[src/rtl/instruction_fetch_pkg.sv]
// Shared pipeline definitions for the fetch stage and its neighbours.
// Latency: n/a (types and constants only).
// Backpressure: n/a.
package instruction_fetch_pkg;

  // Default datapath widths for the pipeline front end.
  localparam int IF_PC_WIDTH    = 14;
  localparam int IF_INSTR_WIDTH = 16;

  // First fetch address after reset and the bubble encoding used on squash/refill.
  localparam logic [IF_PC_WIDTH-1:0]    IF_RESET_PC  = '0;
  localparam logic [IF_INSTR_WIDTH-1:0] IF_NOP_INSTR = 16'h0000;

  // REFILL: memory is not yet returning data for pc_q (after reset or redirect).
  // RUN:    memory data for pc_d1 is on imem_data_mem this cycle.
  // HOLD:   decode is stalled and the presented instruction lives in the skid register.
  typedef enum logic [1:0] {
    REFILL = 2'd0,
    RUN    = 2'd1,
    HOLD   = 2'd2
  } fetch_state_t;

endpackage

[src/rtl/instruction_fetch_skid_buffer.sv]
// Skid register and output mux selecting what fetch presents to decode.
// Latency: combinational mux; skid capture takes effect the cycle after a RUN stall.
// Backpressure: captures memory data when a stall hits in RUN, replays it until released.
module fetch_skid_buffer
  import instruction_fetch_pkg::*;
#(
  parameter int                     INSTR_WIDTH = IF_INSTR_WIDTH,
  parameter logic [INSTR_WIDTH-1:0] NOP_INSTR   = IF_NOP_INSTR
) (
  input  logic                   clk,
  input  logic                   rst_n,
  input  fetch_state_t           state,
  input  logic                   capture,
  input  logic                   kill,
  input  logic [INSTR_WIDTH-1:0] mem_data,
  output logic [INSTR_WIDTH-1:0] instruction,
  output logic                   valid
);

  logic [INSTR_WIDTH-1:0] skid_q;

  // Save the word decode did not take; memory moves on to re-reading pc_q meanwhile.
  always_ff @(posedge clk or negedge rst_n) begin
    if (!rst_n) begin
      skid_q <= NOP_INSTR;
    end else if (capture) begin
      skid_q <= mem_data;
    end
  end

  // Pick the presented word by state; a same-cycle redirect squashes it to a bubble.
  always_comb begin
    instruction = NOP_INSTR;
    valid       = 1'b0;
    if (!kill) begin
      case (state)
        RUN: begin
          instruction = mem_data;
          valid       = 1'b1;
        end
        HOLD: begin
          instruction = skid_q;
          valid       = 1'b1;
        end
        default: begin
          instruction = NOP_INSTR;
          valid       = 1'b0;
        end
      endcase
    end
  end

endmodule

[src/rtl/instruction_fetch.sv]
// Fetch stage: owns the PC, drives the 1-cycle synchronous imem, feeds decode.
// Latency: first valid instruction one cycle after reset release or redirect, then one per cycle.
// Backpressure: stall_hz freezes the PC and replays the presented word from a skid register.
module instruction_fetch
  import instruction_fetch_pkg::*;
#(
  parameter int                     PC_WIDTH    = IF_PC_WIDTH,
  parameter int                     INSTR_WIDTH = IF_INSTR_WIDTH,
  parameter logic [PC_WIDTH-1:0]    RESET_PC    = IF_RESET_PC,
  parameter logic [INSTR_WIDTH-1:0] NOP_INSTR   = IF_NOP_INSTR
) (
  input  logic                   clk,
  input  logic                   rst_n,
  input  logic                   stall_hz,
  input  logic                   mispredict_ex,
  input  logic [PC_WIDTH-1:0]    correct_target_ex,
  input  logic                   predict_taken_id,
  input  logic [PC_WIDTH-1:0]    target_address_id,
  output logic [PC_WIDTH-1:0]    imem_addr_if,
  input  logic [INSTR_WIDTH-1:0] imem_data_mem,
  output logic [INSTR_WIDTH-1:0] instruction_if,
  output logic [PC_WIDTH-1:0]    next_program_counter_if,
  output logic [PC_WIDTH-1:0]    fetch_pc_if,
  output logic                   valid_if
);

  // pc_q is the address in flight to memory; pc_d1 is the address whose data returns now.
  logic [PC_WIDTH-1:0] pc_q;
  logic [PC_WIDTH-1:0] pc_d1;
  fetch_state_t        state_q;

  logic                redirect;
  logic [PC_WIDTH-1:0] redirect_target;
  logic                skid_capture;

  // Execute redirects always win; a decode redirect is dropped while stalled and reasserted later.
  always_comb begin
    redirect        = 1'b0;
    redirect_target = target_address_id;
    if (mispredict_ex) begin
      redirect        = 1'b1;
      redirect_target = correct_target_ex;
    end else if (predict_taken_id && !stall_hz) begin
      redirect        = 1'b1;
      redirect_target = target_address_id;
    end
  end

  // Only a stall landing in RUN has live memory data that must be parked.
  assign skid_capture = (state_q == RUN) && stall_hz && !redirect;

  // PC and fetch state: redirect, then stall, then sequential advance (wraps silently).
  always_ff @(posedge clk or negedge rst_n) begin
    if (!rst_n) begin
      pc_q    <= RESET_PC;
      pc_d1   <= RESET_PC;
      state_q <= REFILL;
    end else if (redirect) begin
      pc_q    <= redirect_target;
      state_q <= REFILL;
    end else if (stall_hz) begin
      if (state_q == RUN) begin
        state_q <= HOLD;
      end
    end else begin
      pc_d1   <= pc_q;
      pc_q    <= pc_q + PC_WIDTH'(1);
      state_q <= RUN;
    end
  end

  fetch_skid_buffer #(
    .INSTR_WIDTH (INSTR_WIDTH),
    .NOP_INSTR   (NOP_INSTR)
  ) u_skid (
    .clk         (clk),
    .rst_n       (rst_n),
    .state       (state_q),
    .capture     (skid_capture),
    .kill        (redirect),
    .mem_data    (imem_data_mem),
    .instruction (instruction_if),
    .valid       (valid_if)
  );

  assign imem_addr_if            = pc_q;
  assign fetch_pc_if             = pc_d1;
  assign next_program_counter_if = pc_d1 + PC_WIDTH'(1);

endmodule

[config.mk]
export PLATFORM = asap7
export DESIGN_NAME = instruction_fetch
export DESIGN_NICKNAME = d
export VERILOG_FILES = /design/src/rtl/instruction_fetch_pkg.sv /design/src/rtl/instruction_fetch_skid_buffer.sv /design/src/rtl/instruction_fetch.sv
export SDC_FILE = /design/constraint.sdc
export NUM_CORES = 1
export LEC_CHECK = 0
export ABC_AREA = 1
export BUFFER_PORTS_ARGS = -buffer_cell BUFx2_ASAP7_75t_R
export CAP_MARGIN = 25
export CORE_ASPECT_RATIO = 1.75
export CORE_MARGIN = 0.5
export CORE_UTILIZATION = 58
export CORNER = BC
export CTS_CLUSTER_DIAMETER = 15
export CTS_CLUSTER_SIZE = 40
export DETAILED_ROUTE_END_ITERATION = 8
export GPL_TIMING_DRIVEN = 0
export PLACE_DENSITY = 0.88
export SYNTH_ARGS = -nofsm -noshare
export SYNTH_HDL_FRONTEND = slang
export SYNTH_SLANG_ARGS = --single-unit
[constraint.sdc]
# times in ps, capacitances in fF
create_clock -name clk -period 320 [get_ports clk]
set_input_delay 48 -clock clk [delete_from_list [all_inputs] [get_ports clk]]
set_output_delay 48 -clock clk [all_outputs]
set_load 1 [all_outputs]
==> results of run 1 <==
flip-flops by register name, indices dropped and copies added (netlist names):
register       flops
u_skid.skid_q     16
state_q            2
fetch_pc_if       14
imem_addr_if      14
worst max-delay path: cells and delay by family (launching register included):
family	cells	cell delay, ps
AND/OR/NAND/NOR	4	72
flip-flops	1	59
XOR/XNOR	1	30
buffers and inverters	1	13
layout make-up:
cell class / instances / area [sq um] / share of cell area (%)
plain buffers: 17 / 2.23 / 3.61
clock buffers: 8 / 0.991 / 1.60
inverters: 65 / 3.08 / 4.98
multi-input cells: 245 / 25.8 / 41.7
flip-flops and latches: 46 / 17.4 / 28.2
well taps: 88 / 2.57 / 4.15
tie cells: 46 / 2.01 / 3.25
repair buffers: 106 / 7.73 / 12.5
synth_stat cells, types with 8 or more instances:
master | count | area share [%]
AO22x1 | 19 | 5.1
OAI21x1 | 9 | 2.2
INVx1 | 55 | 5.0
NAND2x1 | 28 | 5.0
AND2x2 | 19 | 3.4
DFFASRHQNx1 | 46 | 36
AO21x2 | 11 | 2.3
INVx2 | 8 | 0.96
AOI21x1 | 20 | 4.8
AND3x1 | 21 | 3.8
NOR2x1 | 42 | 7.6
XOR2x2 | 8 | 2.6
AO21x1 | 27 | 4.9
worst paths after layout:
| check | end | slack (ps) | cells after the start |
|---|---|---|---|
| max in group asynchronous | u_skid.skid_q[7] | 258 | 1 |
| worst min register to register | imem_addr_if[7] | 47 | 1 |
| worst max-delay path | next_program_counter_if[9] | 51 | 6 |
| worst max register to register | imem_addr_if[7] | 144 | 6 |
| worst min-delay path | imem_addr_if[6] | 16 | 3 |
| min in group asynchronous | imem_addr_if[9] | 28 | 1 |
power breakdown:
group / total [mW] / internal (mW) / switching (mW)
Clock: 0.146 / 0.0765 / 0.0690
Sequential: 0.263 / 0.228 / 0.0353
Combinational: 0.259 / 0.129 / 0.129
Total: 0.667 / 0.434 / 0.234
metrics by stage:
| step | power, mW | setup WS [ps] | instances |
|---|---|---|---|
| global placement | 0.521 | 97.9 | 613 |
| detailed placement | 0.526 | 96.9 | 613 |
| finish | 0.667 | 51.3 | 621 |
| floorplan | 0.447 | 117 | 419 |
| CTS | 0.669 | 51.1 | 621 |
| global route | 0.688 | 43.8 | 621 |
metal layers:
| layer | vias up | share of wire (%) | track usage, % |
|---|---|---|---|
| M7 | - | 0 | 0 |
| M6 | 0 | 0 | 0 |
| M5 | 0 | 5.1 | 4.26 |
| M4 | 60 | 8.2 | 2.31 |
| M3 | 227 | 55 | 27.3 |
| M2 | 2006 | 32 | 24.1 |
| M1 | 1471 | - | - |
cells by family (layout without fill, tap and decap cells):
logic type      after synthesis  after routing  share of synthesized area (%)
flops                        46             46                           35.9
other cells                   1             46                         0.0901
buf+inv                      82            196                           10.9
compound gates              102            102                           23.2
xor+xnor                      8              8                           2.64
simple gates                135            135                           27.3
==> results.sh, run 1 <==
export IMPL_slew_viol_final=0
export IMPL_power_leakage_nw=31.3
export IMPL_fin_setup_tns_ps=0
export IMPL_fin_crit_sh_pct=84.0
export IMPL_fp_coreArea_sq_um=81.5
export IMPL_hold_viol_final=0
export IMPL_drt_iter0_markers=60
export IMPL_drcViolationCount=0
export IMPL_cp_required_ps=272
export IMPL_via_count=3764
export IMPL_place_congestion=0.535
export IMPL_critPathMaxStageDelay_ps=59
export IMPL_rsz0062_at_grt="false"
export IMPL_synth_warnings=1
export IMPL_cts_sinks=46
export IMPL_die_h_um=13.1
export IMPL_hold_path_startpoint="correct_target_ex[6]"
export IMPL_diodes=0
export IMPL_cp_max_fo=5
export IMPL_wirelength_um=953
export IMPL_post_synth_num_cell_types=34
export IMPL_critPathLaunchType="register"
export IMPL_critical_path_startpoint="fetch_pc_if[0]"
export IMPL_grt_pass1_wl_um=1550
export IMPL_first_pass_iters=2
export IMPL_cp_end_kind="output pin"
export IMPL_h_tree_depth=2
export IMPL_max_freq_mhz=3720
export IMPL_async_flop_share_pct=100
export IMPL_syn_avg_cell_area_sq_um=0.130
export IMPL_grt_remaining_overflow=0
export IMPL_areaGrowthSynthToFinish_pct=27.3
export IMPL_slowest_stage="DFFASRHQNx1"
export IMPL_final_area_sq_um=61.8
export IMPL_port_buffers=106
export IMPL_final_cell_mix="BUFx2 (112), INVx1 (55), DFFASRHQNx1 (46), TIEHIx1 (46), NOR2x1 (42)"
export IMPL_crit_arrival_ps=221
export IMPL_final_common_cell="BUFx2"
export IMPL_cts_hold_buffers=0
export IMPL_viasPerCell=6.06
export IMPL_dieArea_sq_um=104
export IMPL_wl_m3_um=523
export IMPL_status="complete, no violations"
export IMPL_path_class="register to output pin"
export IMPL_cts_tree="built"
export IMPL_maxCapViolations=0
export IMPL_final_fill_count=426
export IMPL_numCtsBuffers=5
export IMPL_ys_flop_type="DFFASRHQNx1"
export IMPL_dieWidth_um=7.92
export IMPL_min_period_ps=269
export IMPL_worstHoldPathType="input port to register"
export IMPL_place_area_sq_um=60.8
export IMPL_cts_root_buf="BUFx4"
export IMPL_cts_setup_buffers=0
export IMPL_cp_cell_sequence="NOR2x2 > AND2x4 > NAND2x2 > NOR3x1 > XOR2x2 > BUFx2"
export IMPL_dp_hpwl_um=769
export IMPL_synth_seq_area_share_pct=35.9
export IMPL_slew_headroom_pct=50.6
export IMPL_setup_viol=0
export IMPL_ant_nets=0
export IMPL_clock_latency_ps=43
export IMPL_cts_buffer_depth=2
export IMPL_grt_use_total_pct=12.0
export IMPL_wl_m2_um=301
export IMPL_skew_ps=2.94
export IMPL_wl_m4_um=78
export IMPL_ys_seq_elements=46
export IMPL_wl_per_cell_um=1.53
export IMPL_grt_max_degree=47
export IMPL_p_per_area_mw_per_mm2=10800
export IMPL_io_pins=108
export IMPL_drive_above_1_share_pct=38.8
export IMPL_r2r_start="imem_addr_if[0]"
export IMPL_irDropWorstVdd_uv=3170
export IMPL_finalHoldWorstSlack_ps=16.5
export IMPL_worst_pin_slew_ps=158
export IMPL_cts_resized=0
export IMPL_fin_util_pct=75.9
export IMPL_grt_pass1_vias=3639
export IMPL_clkTransAtPathRegs_ps=20
export IMPL_num_nets_final=581
export IMPL_syn_inst=374
export IMPL_rows=44
export IMPL_syn_cell_area_sq_um=48.6
export IMPL_initial_core_util_pct=59.6
(Power assumes the default switching activity.)
==> run 2, diff against run 1 <==
CORE_UTILIZATION = 54   (was 58)
PLACE_DENSITY = 0.83   (was 0.88)
clock period = 263 ps   (was 320 ps; I/O delays follow)
==> run 2 against run 1 <==
Compared with the run above:
- flip-flop and latch count did not move
- core utilization decreased by 5.7 points
- non-clock buffer count is 5 higher
- via count decreased by 1.5%
- first-iteration DRC count is 30% lower
- sequential share of layout area shrank 0.13 points
- clock skew is 0.063 ps lower
- final area is 0.47% higher
- register-to-register slack lost 57 ps
- global-route usage shrank 1.4 points
- critical path type unchanged
==> results.sh, run 2 (same netlist as run 1, synthesis figures left out) <==
export IMPL_finalWorstSetupSlack_ps=9.54
export IMPL_min_period_ps=253
export IMPL_final_fill_count=515
export IMPL_numCtsBuffers=5
export IMPL_place_congestion=0.527
export IMPL_grt_remaining_overflow=0
export IMPL_crit_arrival_ps=214
export IMPL_skew_ps=2.88
export IMPL_cts_resized=0
export IMPL_drt_iter0_markers=42
export IMPL_grt_use_total_pct=10.6
export IMPL_slew_headroom_pct=52.7
export IMPL_post_place_cells=617
export IMPL_wl_m4_um=76
export IMPL_wl_per_cell_um=1.47
export IMPL_dieArea_sq_um=111
export IMPL_dp_hpwl_um=756
export IMPL_place_area_sq_um=60.9
export IMPL_grt_max_degree=47
export IMPL_hold_path_depth=3
export IMPL_hold_viol_final=0
export IMPL_cp_end_kind="output pin"
export IMPL_drive_above_1_share_pct=39.4
export IMPL_clkTransAtPathRegs_ps=19
export IMPL_critPathMaxStageDelay_ps=55
export IMPL_h_tree_depth=2
export IMPL_first_pass_iters=2
export IMPL_port_buffers=106
export IMPL_path_buf_inv=1
export IMPL_worst_pin_slew_ps=152
export IMPL_fin_crit_sh_pct=96.4
export IMPL_critPathLaunchType="register"
export IMPL_max_freq_mhz=3950
export IMPL_final_area_sq_um=62.1
export IMPL_rsz0062_at_grt="false"
export IMPL_dieWidth_um=8.17
export IMPL_slew_viol_final=0
export IMPL_diodes=0
export IMPL_fin_util_pct=70.2
export IMPL_via_count=3709
export IMPL_cp_max_fo=5
export IMPL_cts_buffer_depth=2
export IMPL_setup_viol=0
export IMPL_cp_num_cells=6
export IMPL_path_class="register to output pin"
export IMPL_rows=46
export IMPL_final_cell_mix="BUFx2 (113), INVx1 (55), DFFASRHQNx1 (46), TIEHIx1 (46), NOR2x1 (42)"
export IMPL_place_ws_ps=51.3
export IMPL_areaGrowthSynthToFinish_pct=27.9
export IMPL_regArea_sq_um=17.4
export IMPL_viasPerCell=5.89
export IMPL_worstHoldPathType="input port to register"
export IMPL_drcViolationCount=0
export IMPL_top_register="u_skid.skid_q"
export IMPL_num_nets_final=586
export IMPL_critPathTopFamily="simple AND/OR/NAND/NOR gates"
export IMPL_fp_coreArea_sq_um=88.5
export IMPL_wl_m3_um=511
export IMPL_io_pins=108
export IMPL_maxCapViolations=0
export IMPL_largest_reg_flops=16
export IMPL_initial_core_util_pct=54.9
export IMPL_grt_pass1_wl_um=1520
export IMPL_cts_root_buf="BUFx4"
export IMPL_final_common_cell="BUFx2"
export IMPL_power_leakage_nw=31.4
export IMPL_irDropWorstVdd_uv=4370
export IMPL_p_per_area_mw_per_mm2=12600
export IMPL_wl_m2_um=298
export IMPL_clock_latency_ps=43
export IMPL_cp_cell_sequence="NOR2x2 > AND2x4 > NAND2x2 > NOR3x1 > XOR2x2 > BUFx2"
export IMPL_wirelength_um=928
export IMPL_finalNonFillerCells=630
export IMPL_slowest_stage="DFFASRHQNx1"
export IMPL_r2r_cells=6
export IMPL_cts_sinks=46
export IMPL_ant_nets=0
export IMPL_die_h_um=13.5
export IMPL_status="complete, no violations"
export IMPL_cts_tree="built"
export IMPL_cp_required_ps=224
export IMPL_multi_input_area_sq_um=25.8
export IMPL_fin_setup_tns_ps=0
export IMPL_grt_pass1_vias=3636
==> run 2: cell type report <==
| cell class | instances | area share [%] |
|---|---|---|
| sequential | 46 | 28.1 |
| timing repair buffer | 111 | 13.1 |
| clock inverter | 1 | 0.117 |
| multi-input combinational | 245 | 41.5 |
| clock buffer | 7 | 1.06 |
| inverter | 65 | 4.95 |
| tap | 92 | 4.32 |
| tie | 46 | 3.24 |
| buffer | 17 | 3.59 |
==> run 2: metrics by stage <==
| step | hold WS [ps] | power [mW] |
|---|---|---|
| floorplan | 22.5 | 0.544 |
| global placement | 46.9 | 0.635 |
| detailed placement | 46.7 | 0.640 |
| CTS | 7.79 | 0.777 |
| global route | 8.04 | 0.810 |
| finish | 8.23 | 0.783 |
==> run 2: worst min-delay path: stages <==
cell and delay (ps):
BUFx2 11, AOI21x1 8, OAI22x1 6
==> run 2: routing by layer <==
metal  vias to the layer above  global-route usage (%)  part of all wire, %
M1                        1481                       -                    -
M2                        1946                    21.0                   32
M3                         226                    24.5                   55
M4                          56                    2.10                  8.2
M5                           0                    3.58                  4.4
M6                           0                       0                    0
M7                           -                       0                    0
==> run 2: report_power, final <==
group	internal [mW]	switching [mW]	leakage [nW]	total (mW)
logic	0.164	0.160	25.6	0.324
clock network	0.0575	0.0821	0.516	0.140
registers	0.277	0.0420	5.27	0.319
==> run 2: worst paths after layout <==
path                                 startpoint                          to  slack (ps)
max                              fetch_pc_if[0]  next_program_counter_if[9]          10
min                        correct_target_ex[6]             imem_addr_if[6]           8
max reg2reg                     imem_addr_if[0]             imem_addr_if[7]          87
min reg2reg                     imem_addr_if[7]             imem_addr_if[7]          48
max in group asynchronous                 rst_n             imem_addr_if[2]         209
min in group asynchronous                 rst_n             imem_addr_if[9]          22
==> run 2: repair_timing <==
item	in CTS	in global routing
endpoints found under the setup margin	0	5
hold buffers	0	0
setup buffers	0	5
==> run 3, diff against run 2 <==
CORE_UTILIZATION = 45   (was 54)
GPL_TIMING_DRIVEN = 1   (was 0)
PLACE_DENSITY = 0.71   (was 0.83)
==> run 3 against run 2 <==
Compared with the run above:
- count of clock-buffer cells in the layout stayed put
- register-to-register slack worse by 4 ps
- wire length increased by 0.43%
- core utilization decreased by 13 points
- sequential power about the same
- largest cell class unchanged
- cell count shrank 0.95%
- highest routed layer unchanged
- total power down 2.1%
- critical path type unchanged
- worst setup slack better by 0.38 ps
- combinational power fell by 4%
- fmax increased by 0.15%
- flip-flop and latch count is the same
==> results.sh, run 3 (same netlist as run 1, synthesis figures left out) <==
export IMPL_fin_crit_sh_pct=96.2
export IMPL_min_period_ps=253
export IMPL_maxCapViolations=0
export IMPL_grt_pass1_vias=3558
export IMPL_largest_reg_flops=16
export IMPL_place_congestion=0.513
export IMPL_irDropWorstVdd_uv=3230
export IMPL_multi_input_area_sq_um=25.8
export IMPL_slowest_stage="DFFASRHQNx1"
export IMPL_path_buf_inv=1
export IMPL_fin_util_pct=57.5
export IMPL_die_h_um=14.7
export IMPL_rrSetupSlack_ps=83
export IMPL_place_area_sq_um=59.4
export IMPL_num_nets_final=573
export IMPL_grt_pass1_wl_um=1520
export IMPL_grt_max_degree=47
export IMPL_clkTransAtPathRegs_ps=19
export IMPL_final_area_sq_um=60.4
export IMPL_hold_viol_final=0
export IMPL_crit_arrival_ps=214
export IMPL_p_sw_uw=278
export IMPL_drcViolationCount=0
export IMPL_dieWidth_um=8.85
export IMPL_first_pass_iters=2
export IMPL_grt_remaining_overflow=0
export IMPL_skew_ps=2.76
export IMPL_internal_power_uw=488
export IMPL_wirelength_um=932
export IMPL_fin_setup_tns_ps=0
export IMPL_dp_hpwl_um=724
export IMPL_wl_per_cell_um=1.49
export IMPL_place_ws_ps=52.1
export IMPL_setup_viol=0
export IMPL_worstHoldPathType="input port to register"
export IMPL_diodes=0
export IMPL_cp_max_fo=5
export IMPL_final_fill_count=641
export IMPL_slew_headroom_pct=45.1
export IMPL_grt_use_total_pct=9.09
export IMPL_rsz0062_at_grt="false"
export IMPL_worst_pin_slew_ps=176
export IMPL_fp_coreArea_sq_um=105
export IMPL_sw_frac_of_total_pct=36.3
export IMPL_regArea_sq_um=17.4
export IMPL_drive_above_1_share_pct=37.8
export IMPL_cts_sinks=46
export IMPL_finalNonFillerCells=624
export IMPL_ant_nets=0
export IMPL_viasPerCell=5.84
export IMPL_final_cell_mix="BUFx2 (109), INVx1 (55), DFFASRHQNx1 (46), TIEHIx1 (46), NOR2x1 (42)"
export IMPL_initial_core_util_pct=46.3
export IMPL_critPathTopFamily="simple AND/OR/NAND/NOR gates"
export IMPL_cts_buffer_depth=2
export IMPL_finalWorstSetupSlack_ps=9.92
export IMPL_cp_cell_sequence="NOR2x2 > AND2x4 > NAND2x2 > NOR3x1 > XOR2x2 > BUFx2"
export IMPL_p_seq_share_pct=41.6
export IMPL_clock_latency_ps=43
export IMPL_drt_iter0_markers=58
export IMPL_status="complete, no violations"
export IMPL_slew_viol_final=0
export IMPL_power_leakage_nw=29.4
export IMPL_port_buffers=107
export IMPL_areaGrowthSynthToFinish_pct=24.3
export IMPL_cts_tree="built"
export IMPL_cp_required_ps=224
export IMPL_h_tree_depth=2
export IMPL_critPathLaunchType="register"
export IMPL_comb_power_share_pct=40.7
export IMPL_critPathMaxStageDelay_ps=55
export IMPL_clockPowerShare_pct=17.7
export IMPL_rows=50
export IMPL_post_place_cells=613
export IMPL_p_per_area_mw_per_mm2=12700
export IMPL_io_pins=108
export IMPL_final_common_cell="BUFx2"
export IMPL_dieArea_sq_um=131
export IMPL_max_freq_mhz=3950
export IMPL_top_register="u_skid.skid_q"
export IMPL_cts_root_buf="BUFx4"
export IMPL_cp_end_kind="output pin"
export IMPL_path_class="register to output pin"
export IMPL_numCtsBuffers=5
export IMPL_via_count=3643
-- run 3: power by group through the flow --
stage	sequential [mW]	combinational, mW	clock, mW
floorplan	0.322	0.222	0
global placement	0.325	0.302	0
detailed placement	0.327	0.304	0
CTS	0.321	0.305	0.137
global route	0.323	0.328	0.144
finish	0.319	0.312	0.135
-- run 3: layout make-up --
class / instances / share of cell area, %
Multi-Input combinational cell: 245 / 42.7
Tie cell: 46 / 3.33
Timing Repair Buffer: 115 / 14.1
Sequential cell: 46 / 28.9
Tap cell: 100 / 4.83
Inverter: 65 / 5.10
Clock buffer: 7 / 1.09
-- run 3: through the flow --
step | total power, mW | hold slack [ps]
2_1_floorplan | 0.544 | 22.5
3_3_place_gp | 0.627 | 46.8
3_5_place_dp | 0.631 | 46.8
4_1_cts | 0.763 | 7.80
5_1_grt | 0.795 | 8.12
6_report | 0.767 | 9.09
-- run 3: tightest hold or removal path: cells and delay by family --
family	cells	cell delay, ps
AO/OA/AOI/OAI	2	15
buffers and inverters	1	11
-- run 3: timing repair --
| action | in CTS | in global routing |
|---|---|---|
| resized for setup | 0 | 0 |
| setup endpoints to repair | 0 | 4 |
| setup buffers | 0 | 4 |
| hold buffers | 0 | 0 |
-- run 3: worst paths after layout --
kind | cells past startpoint | startpoint | to
max | 6 | fetch_pc_if[0] | next_program_counter_if[9]
min | 3 | correct_target_ex[6] | imem_addr_if[6]
max reg2reg | 5 | state_q[1] | u_skid.skid_q[9]
min reg2reg | 1 | imem_addr_if[7] | imem_addr_if[7]
max in group asynchronous | 1 | rst_n | fetch_pc_if[13]
min in group asynchronous | 1 | rst_n | imem_addr_if[8]
-- run 3: metal layers --
layer	vias to the layer above	GRT usage [%]	wire [um]
M5	0	3.87	53
M7	-	0	0
M4	70	1.98	67
M2	1922	18.4	315
M6	0	0	0
M1	1454	-	-
M3	197	19.8	497
